File: src/rtl/multi_channel_clock_divider.sv
// NUM_CH independent runtime-programmable clock dividers whose divisor updates are deferred to period boundaries.
// Optional synchronous phase-align input enabled by defining CLKDIV_SYNC_RESTART_EN.
module multi_channel_clock_divider #(
    parameter int unsigned NUM_CH      = 4,
    parameter int unsigned WIDTH       = 32,
    parameter int unsigned DEFAULT_DIV = 100_000_000,
    localparam int unsigned CH_W       = (NUM_CH > 1) ? $clog2(NUM_CH) : 1
) (
    input  logic              clk,
    input  logic              reset,
    input  logic [NUM_CH-1:0] en,
    input  logic              wr_en,
    input  logic [CH_W-1:0]   wr_ch,
    input  logic [WIDTH-1:0]  wr_div,
`ifdef CLKDIV_SYNC_RESTART_EN
    input  logic              restart,
`endif
    output logic [NUM_CH-1:0] div_clk,
    output logic [NUM_CH-1:0] tick,
    output logic [NUM_CH-1:0] pending
);

    localparam logic [WIDTH-1:0] DEF_DIV = WIDTH'(DEFAULT_DIV);
    localparam logic [WIDTH-1:0] DEF_CNT = WIDTH'(DEFAULT_DIV - 1);

    logic             force_wrap;
    logic [WIDTH-1:0] wr_val;

`ifdef CLKDIV_SYNC_RESTART_EN
    assign force_wrap = restart;
`else
    assign force_wrap = 1'b0;
`endif

    // Divisors below 2 cannot produce a high and a low phase.
    assign wr_val = (wr_div < WIDTH'(2)) ? WIDTH'(2) : wr_div;

    for (genvar i = 0; i < NUM_CH; i++) begin : g_ch
        logic [WIDTH-1:0] count_q, count_d;
        logic [WIDTH-1:0] active_q, active_d;
        logic [WIDTH-1:0] shadow_q, shadow_d;
        logic [WIDTH-1:0] half;
        logic             pending_q, pending_d;
        logic             div_clk_q, div_clk_d;
        logic             tick_q, tick_d;
        logic             wrap;
        logic             wr_hit;

        assign half   = (active_q >> 1) + WIDTH'(active_q[0]);
        assign wrap   = (count_q == active_q - WIDTH'(1));
        assign wr_hit = wr_en && (int'(wr_ch) == i);

        always_comb begin
            count_d   = count_q;
            active_d  = active_q;
            shadow_d  = shadow_q;
            pending_d = pending_q;
            div_clk_d = div_clk_q;
            tick_d    = 1'b0;
            if (en[i]) begin
                if (force_wrap || wrap) begin
                    count_d   = '0;
                    tick_d    = 1'b1;
                    div_clk_d = 1'b1;
                    if (pending_q || force_wrap) begin
                        active_d  = shadow_q;
                        pending_d = 1'b0;
                    end
                end else begin
                    count_d = count_q + WIDTH'(1);
                    if (count_d == half) begin
                        div_clk_d = 1'b0;
                    end
                end
            end
            // A write on a wrap edge lands after the wrap consumed the old shadow.
            if (wr_hit) begin
                shadow_d  = wr_val;
                pending_d = 1'b1;
            end
        end

        always_ff @(posedge clk or posedge reset) begin
            if (reset) begin
                count_q   <= DEF_CNT;
                active_q  <= DEF_DIV;
                shadow_q  <= DEF_DIV;
                pending_q <= 1'b0;
                div_clk_q <= 1'b0;
                tick_q    <= 1'b0;
            end else begin
                count_q   <= count_d;
                active_q  <= active_d;
                shadow_q  <= shadow_d;
                pending_q <= pending_d;
                div_clk_q <= div_clk_d;
                tick_q    <= tick_d;
            end
        end

        assign div_clk[i] = div_clk_q;
        assign tick[i]    = tick_q;
        assign pending[i] = pending_q;
    end

endmodule

File: config.mk
export PLATFORM = asap7
export DESIGN_NAME = multi_channel_clock_divider
export DESIGN_NICKNAME = d
export VERILOG_FILES = /design/src/rtl/multi_channel_clock_divider.sv
export SDC_FILE = /design/constraint.sdc
export NUM_CORES = 1
export LEC_CHECK = 0
export BUFFER_PORTS_ARGS = -buffer_cell BUFx3_ASAP7_75t_R
export CAP_MARGIN = 0
export CORE_MARGIN = 1
export CORE_UTILIZATION = 45
export CORNER = BC
export DETAILED_ROUTE_END_ITERATION = 16
export PLACE_DENSITY = 0.71
export SYNTH_ARGS = -nofsm -noshare
export SYNTH_HDL_FRONTEND = slang
export SYNTH_SLANG_ARGS = --single-unit
File: constraint.sdc
# times in ps, capacitances in fF
create_clock -name clk -period 3830 [get_ports clk]
set_input_delay 574.5 -clock clk [delete_from_list [all_inputs] [get_ports clk]]
set_output_delay 574.5 -clock clk [all_outputs]
set_load 5 [all_outputs]
Word-level counts from Yosys, hierarchy flattened
Index checks and enable logic that the tools add are counted.
- output and inout bits: 12
- input bits: 41
- logic and storage cells: 110
- bits in registers: 396
- $add $sub $neg: 12
- magnitude comparators: 1
- reduce and logical (&&, ||, !) cells: 29
- equal/unequal tests: 11
- muxes and demuxes: 33
- operators with widths (kind ; count):
    == test 32 bit ; 8
    two-way mux 32 bit ; 5
    adder 31 x 1 -> 32 bit ; 4
    adder 32 x 1 -> 32 bit, second input constant ; 4
    subtractor 32 x 1 -> 32 bit, second input constant ; 4
    < comparator 32 x 2 -> 1 bit, second input constant ; 1
    two-way mux 1 bit ; 28
    nonzero test 2 bit ; 12
    AND reduction 2 bit ; 8
    AND reduction 3 bit ; 4
    == test 2 bit, second input constant ; 2
    logical AND 1 bit ; 4
    == test 2 x 1 -> 1 bit, second input constant ; 1
    logical NOT 2 bit ; 1

Depth between registers and ports, before layout
Gate-level depths: netlist of run 1.
- depth after elaboration: 5
- depth in mapped cells: 13
- depth with buffers taken out: 9

Worst setup path after synthesis of run 1
OpenSTA, ideal clock, no wires.
- path kind: input to register
- start: input port en[3]
- end: register g_ch[3].div_clk_q
- data required time: 3824.6 ps
- setup slack: 3089.3 ps
- cell stages on the path: 8
- path buffers: 1
- data arrival time: 735.3 ps
- setup time: 5.4 ps
- path through: BUFx2 > AND4x1 > OAI21x1 > AO211x2 > OR5x1 > OR4x1 > OR4x1 > AO21x1
- cells in the longest elaborated chain, start to end: 1
- ends and longest elaborated chain (item ; line ; text):
    from (decl) ; 11 ; input logic [NUM_CH-1:0] en,
    AND reduction 2 bit (no source line) ; -- ;
    to (signal assigned) ; 96 ; div_clk_q <= div_clk_d;
    to (decl) ; 44 ; logic div_clk_q, div_clk_d;
No other way between the ends.
A chain may end at the register's enable or synchronous reset.

==> results of run 1 <==
## worst max path at each step
| stage | startpoint | endpoint | slack [ps] | cells after the start |
|---|---|---|---|---|
| 3_5_place_dp | reset | g_ch[0].count_q[16] | 2963 | 5 |
| 3_3_place_gp | reset | g_ch[0].count_q[16] | 2963 | 5 |
| 6_report | reset | g_ch[0].active_q[23] | 3008 | 5 |
| 4_1_cts | reset | g_ch[0].count_q[16] | 3042 | 5 |
| 2_1_floorplan | reset | g_ch[0].active_q[13] | 2039 | 1 |
| 5_1_grt | reset | g_ch[0].shadow_q[15] | 3004 | 5 |
## cell usage after synthesis (43+ instances only)
cell type    instances
OR5x1               55
OR3x1              176
OR2x2               63
BUFx2              221
OR4x1              117
AND3x1             201
NOR2x1             101
AND4x1              90
INVx1              231
OA21x2             240
NAND2x1            256
AND2x2             106
AO21x1             123
BUFx3               53
DFFASRHQNx1        396
XNOR2x2            310
AOI21x1            122
XOR2x2             102
NOR3x1              43
OAI21x1             86
## power by group through the flow
stage	Clock (W)	Sequential, W	Combinational (W)
6_report	0.000120	0.000174	0.000142
5_1_grt	0.000125	0.000175	0.000148
3_3_place_gp	0	0.000177	0.000140
4_1_cts	0.000121	0.000174	0.000142
2_1_floorplan	0	0.000166	0.000149
3_5_place_dp	0	0.000177	0.000142
## layer usage
layer,wire [um],track usage,up-vias,share of wire
M2,3650,0.244,18062,0.38
M4,936,0.0161,97,0.098
M7,0,0,-,0
M6,0,0,0,0
M3,4860,0.203,1855,0.51
M1,-,-,11535,-
M5,141,0.0108,0,0.015
## registers in the layout, summed over array words and instances, names as in the netlist
name and flops:
g_ch.tick_q 4, g_ch.count_q 128, g_ch.shadow_q 128, g_ch.active_q 128
g_ch.div_clk_q 4, g_ch.pending_q 4
## area by class of cell
cell class,instances,area (um2),area share
Multi-Input combinational cell,2414,272,0.574
Sequential cell,396,150,0.317
Tie cell,396,17.3,0.0366
Inverter,231,10.1,0.0214
Tap cell,293,8.54,0.0180
Clock buffer,27,7.63,0.0161
Timing Repair Buffer,64,5.72,0.0121
Clock inverter,12,2.43,0.00514
## metrics by stage
stage / setup WS [ps] / area (um2) / cells / util / total power (W)
floorplan: 2039 / 474 / 3738 / - / 0.000315
global placement: 2963 / 464 / 3794 / 0.462 / 0.000318
detailed placement: 2963 / 464 / 3794 / 0.462 / 0.000319
CTS: 3042 / 474 / 3833 / 0.472 / 0.000437
global route: 3004 / 474 / 3833 / 0.472 / 0.000449
finish: 3008 / 474 / 3833 / 0.472 / 0.000436
## logic make-up (layout without fill, tap and decap cells)
| logic type | Yosys count | count (layout) | synth area share |
|---|---|---|---|
| buffers and inverters | 532 | 334 | 0.0759 |
| other | 1 | 396 | 0.0000958 |
| AO/OA/AOI/OAI | 713 | 713 | 0.176 |
| XOR/XNOR | 416 | 416 | 0.146 |
| AND/OR/NAND/NOR | 1284 | 1284 | 0.273 |
| flip-flops | 396 | 396 | 0.329 |
| adder cells (fa/ha/maj) | 1 | 1 | 0.000287 |
## worst max-delay path, delay by kind of cell
kind / cells / cell delay, ps
buffers and inverters: 5 / 185
==> impl_metrics.tcl, run 1 <==
set metrics [dict create \
    ctsResizeCount 0 \
    die_x_um 33.9 \
    slew_headroom -0.0413 \
    final_cell_mix "DFFASRHQNx1 (396), TIEHIx1 (396), XNOR2x2 (310), NAND2x1 (256), OA21x2 (240)" \
    rrSetupSlack_ps 3282 \
    post-route-min-period_ps 822 \
    r2r_end "g_ch[2].active_q[30]" \
    violations "slew limit" \
    cts_tree "done" \
    dp_hpwl_mm 6.91 \
    max_cap_viol_count 0 \
    rsz0062_at_grt "false" \
    async_flop_share 1.00 \
    p_sw_w 0.000150 \
    synth_cells 3343 \
    io_buffers 52 \
    ios 53 \
    crit_type "input pin to async pin" \
    clock-skew-final_ps 10.3 \
    drive_above_1_share 0.285 \
    first_iter_violations 865 \
    worstHoldPathCells 1 \
    worst_pin_slew_ps 333 \
    cts.htree.levels 1 \
    fillers 5103 \
    path_clk_slew_ps 20 \
    cp_data_required_time_ps 3887 \
    timing.fmax_mhz 1220 \
    area_delta_synth_final_pct 3.75 \
    ys_seq_area_frac 0.329 \
    end_kind "async pin" \
    leakage_nw 291 \
    crit_chain "BUFx3, INVx3, BUFx3, BUFx6f, BUFx3" \
    wl_mm 9.59 \
    die-area_um2 1150 \
    grt_start_max_net_pins 104 \
    post-route-period-util 0.215 \
    holdBufCountCts 0 \
    syn_area_per_cell_um2 0.137 \
    p_per_area_nw_per_um2 921 \
    synthFlopType "DFFASRHQNx1" \
    fp-row-count 117 \
    ys_ff_latch 396 \
    cpMostUsedCell "BUFx3" \
    yosysWarnings 1 \
    grtUsageTotal 0.0975 \
    cpMaxStageDelayCell "BUFx3" \
    netlist_area_um2 457 \
    clock_path_buffers 3 \
    ys_types 51 \
    holdWs_ps 34.7 \
    start_util 0.455 \
    via_per_inst 8.23 \
    slowest_delay_ps 66 \
    cts_setup_buffers 0 \
    first_pass_iters 4 \
    fp.coreArea_um2 1000 \
    holdPathEnd "g_ch[2].active_q[5]" \
    clkSinkCount 396 \
    vias 31549 \
    pwr-share-clk 0.274 \
    p_int_w 0.000286 \
    clockRootBuffer "BUFx8" \
    nNetsFinal 3566 \
    cp-start-kind "input pin" \
    min-delay-start "g_ch[2].shadow_q[5]" \
    cts-buffers-inserted 22 \
    finalHoldViolations 0 \
    setup_viol 0 \
    rr_startpoint "g_ch[2].active_q[1]" \
    power_frac_comb 0.326 \
    gp_congestion 0.589 \
    critical_path.max_fanout 94 \
    diodes 0 \
    rr_worst_depth 10 \
    synth_top_cell_area_share 0.329 \
    hp-class "flop to flop" \
    ir_drop_uv 604 \
    die_y_um 33.9 \
    globalRoute.totalOverflow 0 \
    insertion_delay_ps 79 \
    arrival_ps 879 \
    slew_viol_final 26 \
    swShare 0.344 \
    status "finished, violations left" \
    ant_nets 0 \
    synth_largest_area_cell "DFFASRHQNx1" \
    wire_per_inst_um 2.50 \
    setup-tns-final_ps 0 \
    p_seq_frac 0.399 \
    drc 0 \
    grt_pass1_wl_mm 14.8 \
    first_global_vias 27009 \
    netlist_top_cells_area "DFFASRHQNx1 (33%), XNOR2x2 (11%), OA21x2 (5.4%)" \
]
Power figures use the tool's default switching activity.
==> inputs of run 2 (changes only) <==
- clock period: 3830 -> 825 ps (I/O delays scaled with it)
==> impl_metrics.tcl, run 2 (synthesis results as in run 1) <==
set metrics [dict create \
    status "finished, final reports clean" \
    dr_wl_m4_um 823 \
    crit_type "flop to flop" \
    final_cell_mix "DFFASRHQNx1 (396), TIEHIx1 (396), XNOR2x2 (310), NAND2x1 (256), OA21x2 (240)" \
    cts_setup_buffers 0 \
    nNetsFinal 3568 \
    post-route-min-period_ps 572 \
    cp-start-kind "flop" \
    p_seq_frac 0.397 \
    cts-buffers-inserted 22 \
    cts_tree "done" \
    finalHoldViolations 0 \
    p_per_area_nw_per_um2 4290 \
    drc 0 \
    setup_viol 0 \
    slew_headroom 0.117 \
    largest_registers "g_ch.active_q (128), g_ch.count_q (128), g_ch.shadow_q (128)" \
    dp_hpwl_mm 6.90 \
    grtUsageTotal 0.0967 \
    io_buffers 52 \
    pwr-share-clk 0.280 \
    ctsResizeCount 0 \
    preCtsSetupSlack_ps 269 \
    cp_data_required_time_ps 886 \
    path_delay_family "simple AND/OR/NAND/NOR gates" \
    ios 53 \
    first_iter_violations 972 \
    clkSinkCount 396 \
    die_y_um 33.9 \
    area_delta_synth_final_pct 3.94 \
    cpMostUsedCell "OR5x1" \
    wl_mm 9.50 \
    hp-class "flop to flop" \
    slew_viol_final 0 \
    clock-skew-final_ps 9.20 \
    post-route-period-util 0.694 \
    path_clk_slew_ps 19 \
    die_x_um 33.9 \
    cts.htree.levels 1 \
    clock_path_buffers 3 \
    post-route-util 0.472 \
    drt-m2-wl_mm 3.73 \
    setup_slack_ps 253 \
    via_per_inst 8.19 \
    cpMaxStageDelayCell "NOR2x1" \
    end_kind "flop" \
    dr_wl_m3_mm 4.76 \
    grt_start_max_net_pins 99 \
    vias 31432 \
    p_int_w 0.00134 \
    die-area_um2 1150 \
    gp_congestion 0.604 \
    first_pass_iters 4 \
    start_util 0.455 \
    rsz0062_at_grt "false" \
    arrival_ps 633 \
    power_frac_comb 0.324 \
    max_cap_viol_count 0 \
    worst_pin_slew_ps 283 \
    clockRootBuffer "BUFx8" \
    fp.coreArea_um2 1000 \
    grt_pass1_wl_mm 14.7 \
    rrSetupSlack_ps 253 \
    slowest_delay_ps 99 \
    ir_drop_uv 3340 \
    drive_above_1_share 0.286 \
    ant_nets 0 \
    fp-row-count 117 \
    insertion_delay_ps 76 \
    setup-tns-final_ps 0 \
    crit_chain "AND4x1, AND5x1, XNOR2x2, OR4x1, OR5x1, OR5x1, NOR2x1, BUFx3, OA21x2" \
    crit_buf_inv 1 \
    critical_path.max_fanout 27 \
    timing.fmax_mhz 1750 \
    swShare 0.344 \
    p_sw_w 0.000702 \
    globalRoute.totalOverflow 0 \
    leakage_nw 291 \
    wire_per_inst_um 2.48 \
    holdBufCountCts 0 \
    diodes 0 \
    first_global_vias 26917 \
]
[run 2: final timing paths]
check | start | to | cells after the start
min | g_ch[2].shadow_q[31] | g_ch[2].active_q[31] | 1
min reg2reg | g_ch[2].shadow_q[31] | g_ch[2].active_q[31] | 1
max reg2reg | g_ch[2].active_q[1] | g_ch[2].active_q[0] | 9
min in group asynchronous | reset | g_ch[2].pending_q | 2
max in group asynchronous | reset | g_ch[0].count_q[18] | 3
max | g_ch[2].active_q[1] | g_ch[2].active_q[0] | 9
[run 2: power groups by stage]
stage	Clock (W)	Sequential, W	Combinational [W]
4_1_cts	0.000575	0.000809	0.000657
3_3_place_gp	0	0.000822	0.000650
3_5_place_dp	0	0.000822	0.000656
6_report	0.000570	0.000808	0.000659
5_1_grt	0.000597	0.000815	0.000685
2_1_floorplan	0	0.000756	0.000693
[run 2: area by class of cell]
type                            count  area, um2
Timing Repair Buffer               66       5.89
Clock inverter                     12       2.83
Clock buffer                       28       7.89
Sequential cell                   396        150
Tie cell                          396       17.3
Tap cell                          293       8.54
Multi-Input combinational cell   2414        272
Inverter                          231       10.2
Fill cell                        5029        530
[run 2: per-layer routing]
metal / global-route usage / up-vias
M1: - / 11540
M2: 0.248 / 18014
M3: 0.198 / 1768
M4: 0.0115 / 108
M5: 0.0135 / 2
M6: 0 / 0
M7: 0 / -
[run 2: metrics by stage]
step,hold WS [ps],instances,power [W],instance area (um2)
detailed placement,38.4,3796,0.00148,464
global placement,38.1,3796,0.00147,464
floorplan,37.1,3738,0.00145,474
finish,34.7,3836,0.00204,475
CTS,37.7,3836,0.00204,475
global route,39.1,3836,0.00210,475
==> inputs of run 3 (changes only) <==
- PLACE_DENSITY: 0.71 -> 0.73
- clock period: 825 -> 480 ps (I/O delays scaled with it)
==> impl_metrics.tcl, run 3 (synthesis results as in run 1) <==
set metrics [dict create \
    seq_area_um2 150 \
    ctsResizeCount 0 \
    ios 53 \
    final_cell_mix "DFFASRHQNx1 (396), TIEHIx1 (396), XNOR2x2 (310), NAND2x1 (256), OA21x2 (240)" \
    max_cap_viol_count 0 \
    nNetsFinal 3612 \
    largest_registers "g_ch.active_q (128), g_ch.count_q (128), g_ch.shadow_q (128)" \
    placed_cells 3840 \
    p_per_area_nw_per_um2 7260 \
    holdWs_ps 1.32 \
    fp-row-count 117 \
    cts_setup_buffers 0 \
    cts_tree "done" \
    fp.coreArea_um2 1000 \
    grt_pass1_wl_mm 14.7 \
    crit_type "flop to flop" \
    first_pass_iters 4 \
    grtUsageTotal 0.0971 \
    via_per_inst 8.16 \
    multiInputGateArea_um2 272 \
    first_iter_violations 901 \
    ant_nets 0 \
    insertion_delay_ps 76 \
    drc 0 \
    fillers 5005 \
    worst_pin_slew_ps 273 \
    wire_per_inst_um 2.47 \
    setup_viol 0 \
    clock-skew-final_ps 9.03 \
    dp_hpwl_mm 6.99 \
    die_x_um 33.9 \
    die_y_um 33.9 \
    post-route-min-period_ps 415 \
    clock_path_buffers 3 \
    hp-class "input pin to async pin" \
    ir_drop_uv 4060 \
    arrival_ps 478 \
    clkSinkCount 396 \
    post-route-period-util 0.865 \
    end_kind "flop" \
    wl_mm 9.60 \
    timing.fmax_mhz 2410 \
    holdBufCountCts 0 \
    setup-tns-final_ps 0 \
    critical_path.max_fanout 19 \
    cts.htree.levels 1 \
    stdcell_count 3879 \
    start_util 0.455 \
    cp_data_required_time_ps 543 \
    diodes 0 \
    io_buffers 52 \
    leakage_nw 297 \
    design_area_um2 478 \
    placed_area_um2 468 \
    rsz0062_at_grt "false" \
    vias 31672 \
    drive_above_1_share 0.294 \
    grt_start_max_net_pins 118 \
    area_delta_synth_final_pct 4.72 \
    slew_headroom 0.148 \
    globalRoute.totalOverflow 0 \
    power_w 0.00347 \
    status "finished, final reports clean" \
    first_global_vias 27124 \
    clockRootBuffer "BUFx8" \
    gp_congestion 0.593 \
    slew_viol_final 0 \
    die-area_um2 1150 \
    finalHoldViolations 0 \
    path_clk_slew_ps 21 \
    cts-buffers-inserted 22 \
    cp-start-kind "flop" \
]
-- run 3: cell count changes in the layout (fill, tap and decap cells not counted) --
cell	before	now
BUFx12	3	0
BUFx2	1	0
BUFx3	64	102
BUFx6f	2	8
BUFx8	4	5
CKINVDCx5p33	2	1
INVx11	0	1
INVx3	0	2
INVx4	1	3
INVx5	4	3
INVx6	1	0
-- run 3: routing by layer --
layer  up-vias  global-route usage  routed length (um)
M7           -                   0                   0
M6           0                   0                   1
M5           2              0.0154                 221
M4         131              0.0134                 941
M3        1860               0.194                4690
M2       18052               0.251                3750
M1       11627                   -                   -
-- run 3: power by group --
group          internal [W]  switching, W  total, W
clock              0.000455      0.000483  0.000938
sequential          0.00116      0.000217   0.00138
combinational      0.000647      0.000506   0.00115
total               0.00226       0.00121   0.00347
-- run 3: layout make-up --
class	instances	share of cell area
clock inverters	14	0.00570
tie cells	396	0.0362
flip-flops and latches	396	0.314
inverters	231	0.0214
repair buffers	110	0.0211
well taps	293	0.0179
multi-input cells	2414	0.569
clock buffers	25	0.0152
-- run 3: per-stage QoR --
step	util	worst slack, ps
6_report	0.476	64.9
5_1_grt	0.476	59.1
4_1_cts	0.476	70.6
3_5_place_dp	0.466	77.5
3_3_place_gp	0.466	82.5
2_1_floorplan	-	94.5
-- run 3: worst max-delay path, cell delays in order (launching register included) --
cell and delay [ps]:
DFFASRHQNx1 62, AND5x2 44, AND4x1 58, AND3x1 34
XNOR2x2 27, OA211x2 27, AND5x2 36, NAND3x1 89
AOI21x1 14
-- run 3: worst paths after layout --
| check | from | to | slack [ps] | cells past startpoint |
|---|---|---|---|---|
| min reg2reg | g_ch[2].shadow_q[14] | g_ch[2].active_q[14] | 35 | 1 |
| max in group asynchronous | reset | g_ch[1].shadow_q[8] | 269 | 3 |
| min in group clk | wr_div[26] | g_ch[0].shadow_q[26] | 12 | 2 |
| min | reset | g_ch[2].pending_q | 1 | 2 |
| max reg2reg | g_ch[3].active_q[3] | g_ch[3].active_q[25] | 65 | 8 |
| max | g_ch[3].active_q[3] | g_ch[3].active_q[25] | 65 | 8 |
